$ cat config.mk
export PLATFORM = ihp-sg13g2
export DESIGN_NAME = mlp_train_sequencer
export DESIGN_NICKNAME = d
export VERILOG_FILES = /design/src/rtl/mlp_train_sequencer_pkg.sv /design/src/rtl/mlp_sample_store.sv /design/src/rtl/mlp_train_sequencer.sv
export SDC_FILE = /design/constraint.sdc
export NUM_CORES = 1
export LEC_CHECK = 0
export ABC_AREA = 1
export BUFFER_PORTS_ARGS = -buffer_cell sg13g2_buf_2
export CAP_MARGIN = 40
export CORE_MARGIN = 22
export CORE_UTILIZATION = 53
export DETAILED_ROUTE_END_ITERATION = 8
export PLACE_DENSITY = 0.75
export SLEW_MARGIN = 10
export SYNTH_ARGS = -nofsm -noshare
export SYNTH_HDL_FRONTEND = slang
export SYNTH_HIERARCHICAL = 1
export SYNTH_SLANG_ARGS = --single-unit
$ cat constraint.sdc
create_clock -name clk -period 3.2 [get_ports clk]
set_input_delay 0.64 -clock clk [delete_from_list [all_inputs] [get_ports clk]]
set_output_delay 0.64 -clock clk [all_outputs]
set_load 0.01 [all_outputs]
$ cat src/rtl/mlp_train_sequencer_pkg.sv
// Shared types for the MLP training sequencer: fixed-point format, activation
// selector and sequencer states.
package mlp_train_sequencer_pkg;

    localparam int unsigned SFP_W  = 32;
    localparam int unsigned FRAC_W = 16;
    localparam int unsigned ACT_W  = 2;

    typedef logic signed [SFP_W-1:0] sfp;

    localparam sfp ONE  = 32'sh0001_0000;
    localparam sfp HALF = 32'sh0000_8000;

    typedef enum logic [ACT_W-1:0] {
        ACT_RELU    = 2'd0,
        ACT_SIGMOID = 2'd1,
        ACT_TANH    = 2'd2,
        ACT_LINEAR  = 2'd3
    } act_func;

    typedef enum logic [2:0] {
        SEQ_IDLE,
        SEQ_TRAIN,
        SEQ_EVAL,
        SEQ_DRAIN,
        SEQ_DONE
    } seq_state_e;

    // Signed classification of a value against the threshold.
    function automatic logic sfp_below(input sfp a, input sfp thr);
        return a < thr;
    endfunction

endpackage

$ cat src/rtl/mlp_sample_store.sv
// Dataset register file: one synchronous write port, one combinational read port.
// Contents are intentionally not reset.
module mlp_sample_store #(
    parameter int unsigned DEPTH  = 4,
    parameter int unsigned DATA_W = 96,
    parameter int unsigned IDX_W  = 2
) (
    input  logic              clk,
    input  logic              wr_en_i,
    input  logic [IDX_W-1:0]  wr_idx_i,
    input  logic [DATA_W-1:0] wr_data_i,
    input  logic [IDX_W-1:0]  rd_idx_i,
    output logic [DATA_W-1:0] rd_data_c_o
);

    logic [DATA_W-1:0] mem_q [DEPTH];

    always_ff @(posedge clk) begin
        if (wr_en_i) begin
            mem_q[wr_idx_i] <= wr_data_i;
        end
    end

    assign rd_data_c_o = mem_q[rd_idx_i];

endmodule

$ cat src/rtl/mlp_train_sequencer.sv
// Streams a stored dataset to an MLP for a number of epochs (TRAIN then EVAL pass each)
// and scores the EVAL predictions. Optional MLP_SEQ_EARLY_STOP_EN ends the run once an EVAL pass is perfect.
module mlp_train_sequencer
    import mlp_train_sequencer_pkg::*;
#(
    parameter int unsigned INPUTS      = 2,
    parameter int unsigned OUTPUTS     = 1,
    parameter int unsigned SAMPLES     = 4,
    parameter int unsigned EPOCH_W     = 16,
    parameter int unsigned MLP_LATENCY = 1,
    localparam int unsigned IDX_W      = (SAMPLES > 1) ? $clog2(SAMPLES) : 1,
    localparam int unsigned CORR_W     = $clog2(SAMPLES * OUTPUTS + 1)
) (
    input  logic                       clk,
    input  logic                       rst,
    input  logic                       ld_valid_i,
    input  logic [IDX_W-1:0]           ld_idx_i,
    input  logic [INPUTS*SFP_W-1:0]    ld_values_i,
    input  logic [OUTPUTS*SFP_W-1:0]   ld_expected_i,
    input  logic                       start_i,
    input  logic [EPOCH_W-1:0]         num_epochs_i,
    input  logic [SFP_W-1:0]           cfg_learning_rate_i,
    input  logic [SFP_W-1:0]           cfg_threshold_i,
    input  logic [ACT_W-1:0]           cfg_hidden_act_i,
    input  logic [ACT_W-1:0]           cfg_output_act_i,
    output logic [INPUTS*SFP_W-1:0]    values_o,
    output logic [OUTPUTS*SFP_W-1:0]   expected_o,
    output logic                       training_o,
    output logic [SFP_W-1:0]           learning_rate_o,
    output logic [ACT_W-1:0]           hidden_activation_o,
    output logic [ACT_W-1:0]           output_activation_o,
    input  logic [OUTPUTS*SFP_W-1:0]   prediction_i,
    output logic                       busy_o,
    output logic                       done_o,
    output logic [EPOCH_W-1:0]         epoch_cnt_o,
    output logic [CORR_W-1:0]          correct_cnt_o,
    output logic                       eval_valid_o
);

    localparam int unsigned IN_W   = INPUTS * SFP_W;
    localparam int unsigned OUT_W  = OUTPUTS * SFP_W;
    localparam int unsigned ENT_W  = IN_W + OUT_W;
    localparam int unsigned PH_MAX = (SAMPLES > MLP_LATENCY) ? SAMPLES : MLP_LATENCY;
    localparam int unsigned PH_W   = (PH_MAX > 1) ? $clog2(PH_MAX) : 1;
    localparam int unsigned DL_LST = MLP_LATENCY - 1;

    localparam logic [PH_W-1:0]   LAST_SMP   = PH_W'(SAMPLES - 1);
    localparam logic [PH_W-1:0]   LAST_DRN   = PH_W'(MLP_LATENCY - 1);
    localparam logic [CORR_W-1:0] FULL_SCORE = CORR_W'(SAMPLES * OUTPUTS);

    seq_state_e          state_q, state_d;
    logic [PH_W-1:0]     ph_q, ph_d;
    logic [EPOCH_W-1:0]  nep_q, nep_d;
    logic [EPOCH_W-1:0]  epoch_q, epoch_d;
    logic [CORR_W-1:0]   corr_q, corr_d;
    logic [CORR_W-1:0]   run_q, run_d;
    logic                done_q, done_d;
    logic                busy_q, busy_d;
    logic                training_q, training_d;
    logic [IN_W-1:0]     values_q, values_d;
    logic [OUT_W-1:0]    expected_q, expected_d;
    sfp                  lr_q, lr_d;
    sfp                  thr_q, thr_d;
    logic [ACT_W-1:0]    hact_q, hact_d;
    logic [ACT_W-1:0]    oact_q, oact_d;

    logic                dl_vld_q [MLP_LATENCY];
    logic [OUT_W-1:0]    dl_exp_q [MLP_LATENCY];

    logic                wr_en_c;
    logic [ENT_W-1:0]    wr_data_c;
    logic [IDX_W-1:0]    rd_idx_c;
    logic [ENT_W-1:0]    rd_data_c;
    logic [ENT_W-1:0]    entry_c;
    logic [CORR_W-1:0]   score_inc_c;

    // Host writes only land while idle/done and for in-range indices.
    assign wr_en_c   = ld_valid_i && !busy_q &&
                       ({1'b0, ld_idx_i} < (IDX_W + 1)'(SAMPLES));
    assign wr_data_c = {ld_expected_i, ld_values_i};
    assign rd_idx_c  = IDX_W'(ph_d);

    mlp_sample_store #(
        .DEPTH  (SAMPLES),
        .DATA_W (ENT_W),
        .IDX_W  (IDX_W)
    ) u_store (
        .clk         (clk),
        .wr_en_i     (wr_en_c),
        .wr_idx_i    (ld_idx_i),
        .wr_data_i   (wr_data_c),
        .rd_idx_i    (rd_idx_c),
        .rd_data_c_o (rd_data_c)
    );

    // Forward a same-cycle write so a start issued with a load sees the new entry.
    assign entry_c = (wr_en_c && (ld_idx_i == rd_idx_c)) ? wr_data_c : rd_data_c;

    // Score the sample leaving the delay line against the live prediction.
    always_comb begin
        score_inc_c = '0;
        for (int o = 0; o < OUTPUTS; o++) begin
            if (dl_vld_q[DL_LST] &&
                (sfp_below(sfp'(prediction_i[o*SFP_W +: SFP_W]), thr_q) ==
                 sfp_below(sfp'(dl_exp_q[DL_LST][o*SFP_W +: SFP_W]), thr_q))) begin
                score_inc_c = score_inc_c + CORR_W'(1);
            end
        end
    end

    // Sequencer next-state, epoch bookkeeping and config latching.
    always_comb begin
        state_d = state_q;
        ph_d    = ph_q;
        nep_d   = nep_q;
        epoch_d = epoch_q;
        corr_d  = corr_q;
        run_d   = run_q + score_inc_c;
        done_d  = 1'b0;
        lr_d    = lr_q;
        thr_d   = thr_q;
        hact_d  = hact_q;
        oact_d  = oact_q;

        case (state_q)
            SEQ_IDLE, SEQ_DONE: begin
                if (start_i) begin
                    nep_d   = num_epochs_i;
                    lr_d    = sfp'(cfg_learning_rate_i);
                    thr_d   = sfp'(cfg_threshold_i);
                    hact_d  = cfg_hidden_act_i;
                    oact_d  = cfg_output_act_i;
                    epoch_d = '0;
                    ph_d    = '0;
                    if (num_epochs_i == '0) begin
                        state_d = SEQ_EVAL;
                        run_d   = '0;
                    end else begin
                        state_d = SEQ_TRAIN;
                    end
                end
            end
            SEQ_TRAIN: begin
                if (ph_q == LAST_SMP) begin
                    ph_d    = '0;
                    state_d = SEQ_EVAL;
                    run_d   = '0;
                end else begin
                    ph_d = ph_q + PH_W'(1);
                end
            end
            SEQ_EVAL: begin
                if (ph_q == LAST_SMP) begin
                    ph_d    = '0;
                    state_d = SEQ_DRAIN;
                end else begin
                    ph_d = ph_q + PH_W'(1);
                end
            end
            SEQ_DRAIN: begin
                if (ph_q == LAST_DRN) begin
                    ph_d    = '0;
                    corr_d  = run_d;
                    state_d = SEQ_DONE;
                    // A zero-epoch run is a single evaluation and does not count as an epoch.
                    if (nep_q != '0) begin
                        epoch_d = epoch_q + EPOCH_W'(1);
                        if (epoch_d < nep_q) begin
                            state_d = SEQ_TRAIN;
                        end
`ifdef MLP_SEQ_EARLY_STOP_EN
                        if (run_d == FULL_SCORE) begin
                            state_d = SEQ_DONE;
                        end
`endif
                    end
                    done_d = (state_d == SEQ_DONE);
                end else begin
                    ph_d = ph_q + PH_W'(1);
                end
            end
            default: begin
                state_d = SEQ_IDLE;
            end
        endcase
    end

    // MLP-facing outputs are loaded on the edge that enters each TRAIN/EVAL cycle.
    always_comb begin
        values_d   = values_q;
        expected_d = expected_q;
        training_d = (state_d == SEQ_TRAIN);
        busy_d     = (state_d == SEQ_TRAIN) || (state_d == SEQ_EVAL) || (state_d == SEQ_DRAIN);
        if ((state_d == SEQ_TRAIN) || (state_d == SEQ_EVAL)) begin
            values_d   = entry_c[IN_W-1:0];
            expected_d = entry_c[ENT_W-1:IN_W];
        end
    end

    always_ff @(posedge clk) begin
        if (rst) begin
            state_q    <= SEQ_IDLE;
            ph_q       <= '0;
            nep_q      <= '0;
            epoch_q    <= '0;
            corr_q     <= '0;
            run_q      <= '0;
            done_q     <= 1'b0;
            busy_q     <= 1'b0;
            training_q <= 1'b0;
            values_q   <= '0;
            expected_q <= '0;
            lr_q       <= '0;
            thr_q      <= '0;
            hact_q     <= ACT_RELU;
            oact_q     <= ACT_RELU;
        end else begin
            state_q    <= state_d;
            ph_q       <= ph_d;
            nep_q      <= nep_d;
            epoch_q    <= epoch_d;
            corr_q     <= corr_d;
            run_q      <= run_d;
            done_q     <= done_d;
            busy_q     <= busy_d;
            training_q <= training_d;
            values_q   <= values_d;
            expected_q <= expected_d;
            lr_q       <= lr_d;
            thr_q      <= thr_d;
            hact_q     <= hact_d;
            oact_q     <= oact_d;
        end
    end

    // Delay line aligning each EVAL issue with its prediction MLP_LATENCY cycles later.
    always_ff @(posedge clk) begin
        if (rst) begin
            for (int i = 0; i < MLP_LATENCY; i++) begin
                dl_vld_q[i] <= 1'b0;
                dl_exp_q[i] <= '0;
            end
        end else begin
            dl_vld_q[0] <= (state_q == SEQ_EVAL);
            dl_exp_q[0] <= expected_q;
            for (int i = 1; i < MLP_LATENCY; i++) begin
                dl_vld_q[i] <= dl_vld_q[i-1];
                dl_exp_q[i] <= dl_exp_q[i-1];
            end
        end
    end

    assign values_o            = values_q;
    assign expected_o          = expected_q;
    assign training_o          = training_q;
    assign learning_rate_o     = lr_q;
    assign hidden_activation_o = hact_q;
    assign output_activation_o = oact_q;
    assign busy_o              = busy_q;
    assign done_o              = done_q;
    assign epoch_cnt_o         = epoch_q;
    assign correct_cnt_o       = corr_q;
    assign eval_valid_o        = dl_vld_q[DL_LST];

endmodule

==> flow_metrics.env, run 1 <==
export IMPL_status="finished, violations left"
export IMPL_violations="max-fanout violations"
export IMPL_synthCells=4292
export IMPL_swShare=0.206
export IMPL_required_ns=3.43
export IMPL_grt_pass1_wl_mm=204
export IMPL_first_pass_iters=5
export IMPL_final_seq_area_um2=30700
export IMPL_worst_hold_slack_ns=0.284
export IMPL_fin_crit_ns=2.88
export IMPL_leakage_nw=3050
export IMPL_fill_cells=6248
export IMPL_drcViolationCount=0
export IMPL_grt_pass1_vias=29700
export IMPL_hold_depth=2
export IMPL_drv_fanout=1
export IMPL_antenna_cells=0
export IMPL_critPathArrivalTime_ns=3.11
export IMPL_drt_vias_per_instance=5.29
export IMPL_place_inst=5448
export IMPL_ys_seq_area_frac=0.492
export IMPL_slowest_delay_ns=0.24
export IMPL_skew_ns=0.00778
export IMPL_clockBufferDepth=3
export IMPL_final_area_um2=73900
export IMPL_start_util=0.535
export IMPL_clkLatencyLatePin_ns=0.34
export IMPL_worstMarginPinSlew_ns=0.693
export IMPL_wl_per_cell_um=24.4
export IMPL_synth_flop_cell="dfrbpq_1"
export IMPL_yosys_warnings=4
export IMPL_die_w_um=387
export IMPL_min_path_type="flip-flop to flip-flop"
export IMPL_antenna_found_initial=0
export IMPL_drt_iter0_drc=1456
export IMPL_area_delta_synth_final_pct=18.5
export IMPL_cts_tree="built"
export IMPL_postRouteWirelength_mm=135
export IMPL_timing_fmax_mhz=347
export IMPL_numCtsBuffers=96
export IMPL_p_comb_frac=0.148
export IMPL_drv_slew=0
export IMPL_intPower_mw=18.2
export IMPL_cts_hold_buf=0
export IMPL_fin_nets=5767
export IMPL_ir_drop_mv=12.8
export IMPL_cts_sinks=627
export IMPL_cap_violations=0
export IMPL_timing_rr_end="expected_o[28]"
export IMPL_avgSynthCellArea_um2=14.5
export IMPL_rrSetupSlack_ns=0.32
export IMPL_grt_setup_unrepaired="false"
export IMPL_multi_input_area_um2=26200
export IMPL_p_sw_mw=4.72
export IMPL_final_period_utilization=0.900
export IMPL_p_per_area_nw_per_um2=310
export IMPL_drive_gt1_frac=0.129
export IMPL_ant_nets=0
export IMPL_synthDistinctLibCells=32
export IMPL_dp_slack_ns=0.200
export IMPL_core_region_area_um2=117000
export IMPL_boundaryPins=373
export IMPL_die_area_um2=150000
export IMPL_port_buffers=372
export IMPL_endpoint="expected_o[28]"
export IMPL_grt_usage=0.115
export IMPL_fin_setup_tns_ns=0
export IMPL_htree_levels=4
export IMPL_dpl_hpwl_mm=109
export IMPL_pwr_share_seq=0.555
export IMPL_finalWorstSetupSlack_ns=0.321
export IMPL_cp_end_kind="flip-flop"
export IMPL_p_clk_frac=0.296
export IMPL_num_vias=29300
export IMPL_finalHoldViolCount=0
export IMPL_relSlewSlack=0.724
export IMPL_finalNonFillerCells=5549
export IMPL_synth_seq_cells=627
export IMPL_gp_congestion=0.586
export IMPL_slowest_stage="dfrbpq_1"
export IMPL_path_cells="nand3_1, nor2_2, nand3_1, nor2_2, nand3_1, nor2b_2, nand4_1, nand2b_1, xor2_1, a21oi_1, nand2_1, nand2_1, nand2_2, nand2_2, nand2_1, nand2_2, buf_2, buf_1, buf_2, buf_1, nand3_1, nand2_1, nor2b_2"
export IMPL_dieHeight_um=387
export IMPL_worstRegToRegCells=23
export IMPL_cts_clk_slew_worst_paths_ns=0.02
export IMPL_cp_startpoint="epoch_cnt_o[1]"
export IMPL_cp_max_fo=8
export IMPL_clockRootBuffer="buf_16"
export IMPL_grt_max_degree=17
export IMPL_syn_cell_area_um2=62400
export IMPL_crit_type="flip-flop to flip-flop"
export IMPL_taps=0
export IMPL_fp_row_count=90
export IMPL_r2r_start="epoch_cnt_o[1]"
export IMPL_finalSetupViolCount=0
export IMPL_placed_area_um2=69400
export IMPL_worstSetupStartpointType="flip-flop"
export IMPL_grt_ovfl_total=0
==> critical path: cells and delay by family, from the launching register on <==
kind	cells	cell delay, ns
compound gates	1	0.08
simple gates	17	1.68
flops	1	0.24
buf+inv	4	0.63
xor+xnor	1	0.12
==> per-layer routing <==
metal / wire length, µm / part of all wire / global-route usage / vias to the layer above
Metal2: 66900 / 0.49 / 0.264 / 12900
Metal4: 3710 / 0.027 / 0.00169 / 9
Metal1: - / - / - / 15800
Metal3: 64600 / 0.48 / 0.201 / 626
Metal5: 89 / 0.00066 / 0 / -
==> metrics by stage <==
| stage | utilization | power [mW] |
|---|---|---|
| finish | 0.634 | 22.9 |
| global route | 0.634 | 23.8 |
| CTS | 0.634 | 23.0 |
| detailed placement | 0.596 | 16.2 |
| global placement | 0.596 | 16.1 |
| floorplan | - | 15.1 |
==> cells by family (layout without fill, tap and decap cells) <==
group,count (synthesis),in the layout,synth area share
and+or+nand+nor,2807,2807,0.362
DFF,627,627,0.492
buffers and inverters,472,1104,0.0869
AOI/OAI and AO/OA,370,370,0.0550
xor gates and xnor gates,14,14,0.00326
other,2,627,0.000233
==> layout by cell type, fill, tap and decap left out, types with 34 or more instances in the layout <==
cell,netlist,layout
nand2_1,1659,1659
dfrbpq_1,627,627
tiehi,2,627
buf_2,54,415
buf_1,84,376
nand3_1,311,311
nor2b_1,253,253
o21ai_1,206,206
inv_1,189,189
nor2_1,184,184
nand2b_1,181,181
a21oi_1,127,127
nand2_2,126,126
buf_16,23,98
nor2b_2,41,41
a22oi_1,34,34
==> final cells by class <==
class                   instances  share of cell area
repair buffers                813              0.0932
inverters                     193              0.0145
multi-input cells            3191               0.355
clock buffers                  98              0.0601
flip-flops and latches        627               0.416
tie cells                     627              0.0616
==> power by group through the flow <==
stage	registers, mW	logic, mW	clock network [mW]
after floorplan	12.7	2.46	0
after global placement	12.8	3.31	0
after detailed placement	12.8	3.38	0
after CTS	12.7	3.40	6.84
after global routing	12.8	3.83	7.11
final	12.7	3.40	6.80
==> Yosys cell counts (54+ instances only) <==
cell type,instances,area share
nor2_1,184,0.021
inv_1,189,0.016
nor2b_1,253,0.037
buf_4,63,0.015
nand3_1,311,0.045
o21ai_1,206,0.030
buf_2,54,0.0079
buf_1,84,0.0098
buf_8,55,0.021
dfrbpq_1,627,0.49
nand2_2,126,0.022
a21oi_1,127,0.018
nand2_1,1659,0.19
nand2b_1,181,0.026
==> what timing repair did <==
action                                  CTS  global route
endpoints found under the setup margin    0            54
gates resized for setup                   0             1
setup buffers                             0             3
==> how the worst min path moves through the flow <==
stage	from	end	slack [ns]
6_report	u_store/mem_q[0][20]	u_store/mem_q[0][20]	0.28
3_5_place_dp	u_store/mem_q[0][20]	u_store/mem_q[0][20]	0.28
5_1_grt	expected_o[5]	dl_exp_q[0][5]	0.29
4_1_cts	expected_o[5]	dl_exp_q[0][5]	0.26
3_3_place_gp	u_store/mem_q[0][1]	u_store/mem_q[0][1]	0.27
2_1_floorplan	u_store/mem_q[0][82]	u_store/mem_q[0][82]	0.26
==> registers in the layout, summed over array words and instances, names as in the netlist, 2 cells and up <==
| register | flops |
|---|---|
| correct_cnt_o | 3 |
| dl_exp_q | 32 |
| epoch_cnt_o | 16 |
| expected_o | 32 |
| hidden_activation_o | 2 |
| learning_rate_o | 32 |
| nep_q | 16 |
| output_activation_o | 2 |
| ph_q | 2 |
| run_q | 3 |
| state_q | 3 |
| thr_q | 32 |
| u_store/mem_q | 384 |
| values_o | 64 |
No activity file was read; power rests on OpenSTA's default activity.
==> run 2, diff against run 1 <==
- clock period: 3.2 -> 3.19 ns (I/O delays scaled with it)
==> flow_metrics.env, run 2 (same netlist as run 1, synthesis figures left out) <==
export IMPL_final_area_um2=73800
export IMPL_fp_row_count=90
export IMPL_cts_clk_slew_worst_paths_ns=0.03
export IMPL_crit_top_cell="nand3_1"
export IMPL_die_w_um=387
export IMPL_critPathTopFamily="simple AND/OR/NAND/NOR gates"
export IMPL_leakage_nw=3060
export IMPL_wl_per_cell_um=24.5
export IMPL_slowest_stage="dfrbpq_1"
export IMPL_multi_input_area_um2=26200
export IMPL_antenna_found_initial=0
export IMPL_drive_gt1_frac=0.125
export IMPL_p_per_area_nw_per_um2=312
export IMPL_fin_setup_tns_ns=0
export IMPL_dieHeight_um=387
export IMPL_layout_common_cells="nand2_1 (1659), dfrbpq_1 (627), tiehi (627)"
export IMPL_placed_area_um2=69300
export IMPL_area_delta_synth_final_pct=18.2
export IMPL_first_pass_iters=5
export IMPL_drv_fanout=1
export IMPL_cap_violations=0
export IMPL_num_vias=29600
export IMPL_ant_nets=0
export IMPL_cp_end_kind="flip-flop"
export IMPL_cts_tree="built"
export IMPL_dp_slack_ns=0.0973
export IMPL_ir_drop_mv=11.3
export IMPL_clockBufferDepth=3
export IMPL_finalSetupViolCount=0
export IMPL_critPathArrivalTime_ns=3.14
export IMPL_largest_reg_flops=384
export IMPL_drt_vias_per_instance=5.32
export IMPL_fin_crit_ns=2.90
export IMPL_worstRegToRegCells=22
export IMPL_core_region_area_um2=117000
export IMPL_skew_ns=0.00835
export IMPL_timing_fmax_mhz=345
export IMPL_hold_depth=2
export IMPL_clockRootBuffer="buf_16"
export IMPL_fill_cells=6214
export IMPL_cp_num_cells=22
export IMPL_path_cells="nand3_1, buf_4, nor2_2, nand3_1, nor2_2, nand3_1, nor2b_2, nand4_1, nand3b_1, xnor2_1, a22oi_1, nand2_1, nand2_2, nand2_2, nand2_1, nand2_2, buf_2, buf_1, buf_1, nand3_1, nand2_1, nor2b_1"
export IMPL_taps=0
export IMPL_antenna_cells=0
export IMPL_utilization=0.633
export IMPL_cp_max_fo=8
export IMPL_start_util=0.535
export IMPL_boundaryPins=373
export IMPL_status="finished, violations left"
export IMPL_crit_buf_inv=4
export IMPL_numCtsBuffers=96
export IMPL_port_buffers=372
export IMPL_violations="max-fanout violations"
export IMPL_grt_max_degree=17
export IMPL_drt_iter0_drc=1429
export IMPL_clkLatencyLatePin_ns=0.35
export IMPL_fin_nets=5768
export IMPL_relSlewSlack=0.712
export IMPL_grt_ovfl_total=0
export IMPL_drcViolationCount=0
export IMPL_cts_sinks=627
export IMPL_final_period_utilization=0.910
export IMPL_top_register="u_store/mem_q"
export IMPL_dpl_hpwl_mm=108
export IMPL_finalHoldViolCount=0
export IMPL_slowest_delay_ns=0.24
export IMPL_min_path_type="flip-flop to flip-flop"
export IMPL_crit_type="flip-flop to flip-flop"
export IMPL_required_ns=3.42
export IMPL_finalWorstSetupSlack_ns=0.288
export IMPL_htree_levels=4
export IMPL_worstSetupStartpointType="flip-flop"
export IMPL_drv_slew=0
export IMPL_die_area_um2=150000
export IMPL_worstMarginPinSlew_ns=0.722
export IMPL_postRouteWirelength_mm=136
export IMPL_layout_commonest_cell="nand2_1"
export IMPL_gp_congestion=0.587
export IMPL_final_seq_area_um2=30700
export IMPL_grt_usage=0.116
export IMPL_grt_pass1_vias=29600
export IMPL_grt_pass1_wl_mm=204
run 2: cell count changes in the layout (fill, tap and decap cells not counted):
cell / delta
buf_1: +26
buf_4: -7
buf_8: -4
buf_2: -14
run 2: routing by layer:
metal / vias up / part of all wire / wire, µm / track usage
Metal5: - / 0.00021 / 28 / 0
Metal4: 8 / 0.032 / 4360 / 0.000479
Metal3: 714 / 0.47 / 64400 / 0.200
Metal2: 13000 / 0.49 / 67100 / 0.269
Metal1: 15800 / - / - / -
run 2: tightest hold or removal path, stage by stage (launching register included):
cell and delay (ns):
dfrbpq_1 0.18, nand2_2 0.04, nand2_2 0.03
run 2: final cells by class:
| class | count | area share |
|---|---|---|
| sequential | 627 | 0.416 |
| multi-input combinational | 3191 | 0.356 |
| timing repair buffer | 814 | 0.0915 |
| tie | 627 | 0.0617 |
| clock buffer | 98 | 0.0603 |
| inverter | 193 | 0.0145 |
run 2: what timing repair did:
action                                  in CTS  in global routing
endpoints found under the setup margin       0                 95
hold buffers                                 0                  0
setup buffers                                0                  4
resized for setup                            0                  1
run 2: where the power goes:
group | switching, mW | total (mW) | internal (mW)
registers | 0.480 | 12.8 | 12.3
logic | 1.90 | 3.40 | 1.51
clock network | 2.37 | 6.83 | 4.46
run 2: through the flow:
stage	instances	power, mW	hold WS, ns
finish	5550	23.0	0.284
global placement	5448	16.1	0.275
CTS	5546	23.0	0.282
detailed placement	5448	16.2	0.279
floorplan	4917	15.2	0.265
global route	5550	23.8	0.297
run 2: worst paths after layout:
| kind | startpoint | end | slack [ns] |
|---|---|---|---|
| worst min register to register | u_store/mem_q[0][48] | u_store/mem_q[0][48] | 0.28 |
| worst max register to register | epoch_cnt_o[1] | values_o[26] | 0.29 |
| worst max-delay path | epoch_cnt_o[1] | values_o[26] | 0.29 |
| worst min-delay path | u_store/mem_q[0][48] | u_store/mem_q[0][48] | 0.28 |
==> run 3, diff against run 2 <==
- RECOVER_POWER: unset -> 25
==> flow_metrics.env, run 3 (same netlist as run 1, synthesis figures left out) <==
export IMPL_worst_hold_slack_ns=0.284
export IMPL_grt_usage=0.116
export IMPL_dpl_hpwl_mm=108
export IMPL_final_period_utilization=0.912
export IMPL_largest_reg_flops=384
export IMPL_worstRegToRegCells=22
export IMPL_slowest_delay_ns=0.25
export IMPL_clockBufferDepth=3
export IMPL_num_vias=29600
export IMPL_finalSetupViolCount=0
export IMPL_p_total_mw=22.9
export IMPL_wl_metal4_mm=4.02
export IMPL_cp_startpoint="epoch_cnt_o[1]"
export IMPL_port_buffers=372
export IMPL_ir_drop_mv=10.1
export IMPL_layout_commonest_cell="nand2_1"
export IMPL_hold_path_endpoint="u_store/mem_q[0][48]"
export IMPL_cp_max_fo=8
export IMPL_fin_setup_tns_ns=0
export IMPL_leakage_nw=3050
export IMPL_status="finished, violations left"
export IMPL_top_register="u_store/mem_q"
export IMPL_grt_ovfl_total=0
export IMPL_path_cells="nand3_1, buf_4, nor2_2, nand3_1, nor2_2, nand3_1, nor2b_2, nand4_1, nand3b_1, xnor2_1, a22oi_1, nand2_1, nand2_2, nand2_2, nand2_1, nand2_2, buf_2, buf_1, buf_1, nand3_1, nand2_1, nor2b_1"
export IMPL_drt_iter0_drc=1397
export IMPL_wl_per_cell_um=24.4
export IMPL_start_util=0.535
export IMPL_p_per_area_nw_per_um2=312
export IMPL_rrSetupSlack_ns=0.28
export IMPL_taps=0
export IMPL_relSlewSlack=0.697
export IMPL_dp_slack_ns=0.0973
export IMPL_postRouteWirelength_mm=136
export IMPL_fin_nets=5768
export IMPL_finalWorstSetupSlack_ns=0.279
export IMPL_grt_pass1_wl_mm=204
export IMPL_worstMarginPinSlew_ns=0.760
export IMPL_final_seq_area_um2=30700
export IMPL_cts_tree="built"
export IMPL_ant_nets=0
export IMPL_min_from="u_store/mem_q[0][48]"
export IMPL_htree_levels=4
export IMPL_area_delta_synth_final_pct=17.8
export IMPL_fin_crit_ns=2.91
export IMPL_worstSetupStartpointType="flip-flop"
export IMPL_drive_gt1_frac=0.0978
export IMPL_clockRootBuffer="buf_16"
export IMPL_min_path_type="flip-flop to flip-flop"
export IMPL_final_area_um2=73500
export IMPL_gp_congestion=0.587
export IMPL_grt_max_degree=17
export IMPL_boundaryPins=373
export IMPL_core_region_area_um2=117000
export IMPL_grt_pass1_vias=29600
export IMPL_first_pass_iters=5
export IMPL_drt_metal2_wl_mm=67.3
export IMPL_multi_input_area_um2=26200
export IMPL_fill_cells=6303
export IMPL_wl_metal3_mm=64.3
export IMPL_cp_end_kind="flip-flop"
export IMPL_die_area_um2=150000
export IMPL_cts_sinks=627
export IMPL_violations="max-fanout violations"
export IMPL_placed_area_um2=69300
export IMPL_skew_ns=0.00747
export IMPL_drv_fanout=1
export IMPL_drcViolationCount=0
export IMPL_crit_type="flip-flop to flip-flop"
export IMPL_r2r_start="epoch_cnt_o[1]"
export IMPL_finalHoldViolCount=0
export IMPL_clkLatencyLatePin_ns=0.34
export IMPL_drt_vias_per_instance=5.33
export IMPL_cts_clk_slew_worst_paths_ns=0.03
export IMPL_cap_violations=0
export IMPL_antenna_cells=0
export IMPL_slowest_stage="dfrbpq_1"
export IMPL_required_ns=3.42
export IMPL_hold_depth=2
export IMPL_fp_row_count=90
export IMPL_dieHeight_um=387
export IMPL_cts_hold_buf=0
export IMPL_timing_fmax_mhz=344
export IMPL_timing_rr_end="values_o[26]"
export IMPL_layout_common_cells="nand2_1 (1659), dfrbpq_1 (627), tiehi (627)"
export IMPL_crit_top_cell="nand3_1"
export IMPL_die_w_um=387
export IMPL_antenna_found_initial=0
export IMPL_critPathArrivalTime_ns=3.14
export IMPL_numCtsBuffers=96
export IMPL_drv_slew=0
==> run 3: changes by cell type in the layout (fill, tap and decap cells not counted) <==
cell / change
buf_1: +150
buf_2: -150
==> run 3: how the worst max path moves through the flow <==
stage / endpoint / slack (ns) / cells past startpoint
2_1_floorplan: values_o[0] / 0.86 / 22
3_3_place_gp: values_o[7] / 0.17 / 21
3_5_place_dp: values_o[26] / 0.1 / 20
4_1_cts: values_o[11] / 0.04 / 20
5_1_grt: values_o[26] / -0.02 / 23
6_report: values_o[26] / 0.28 / 22
==> run 3: per-layer routing <==
layer,share of wire,up-vias,track usage
Metal5,0.00014,-,0
Metal4,0.030,6,0.000479
Metal3,0.47,680,0.200
Metal2,0.50,13000,0.269
Metal1,-,15800,-
==> run 3: per-stage QoR <==
step | utilization | cells
2_1_floorplan | - | 4917
3_3_place_gp | 0.594 | 5448
3_5_place_dp | 0.594 | 5448
4_1_cts | 0.632 | 5546
5_1_grt | 0.630 | 5550
6_report | 0.630 | 5550
==> run 3: critical path, delay by kind of cell (launching register included) <==
family	cells	cell delay, ns
and+or+nand+nor	16	1.61
buffers and inverters	4	0.72
DFF	1	0.25
xor gates and xnor gates	1	0.14
AOI/OAI and AO/OA	1	0.08
==> run 3: power by group <==
group | internal (mW) | switching [mW] | total (mW)
clock network | 4.46 | 2.37 | 6.83
logic | 1.46 | 1.90 | 3.36
registers | 12.3 | 0.477 | 12.8
total | 18.2 | 4.74 | 22.9
==> run 3: final cells by class <==
| class | count | area share |
|---|---|---|
| multi-input cells | 3191 | 0.357 |
| clock buffers | 98 | 0.0605 |
| flip-flops and latches | 627 | 0.418 |
| inverters | 193 | 0.0145 |
| repair buffers | 814 | 0.0882 |
| tie cells | 627 | 0.0619 |
==> run 3: what timing repair did <==
item / CTS / global route
setup buffers: 0 / 4
gates resized for setup: 0 / 1
setup endpoints to repair: 0 / 95
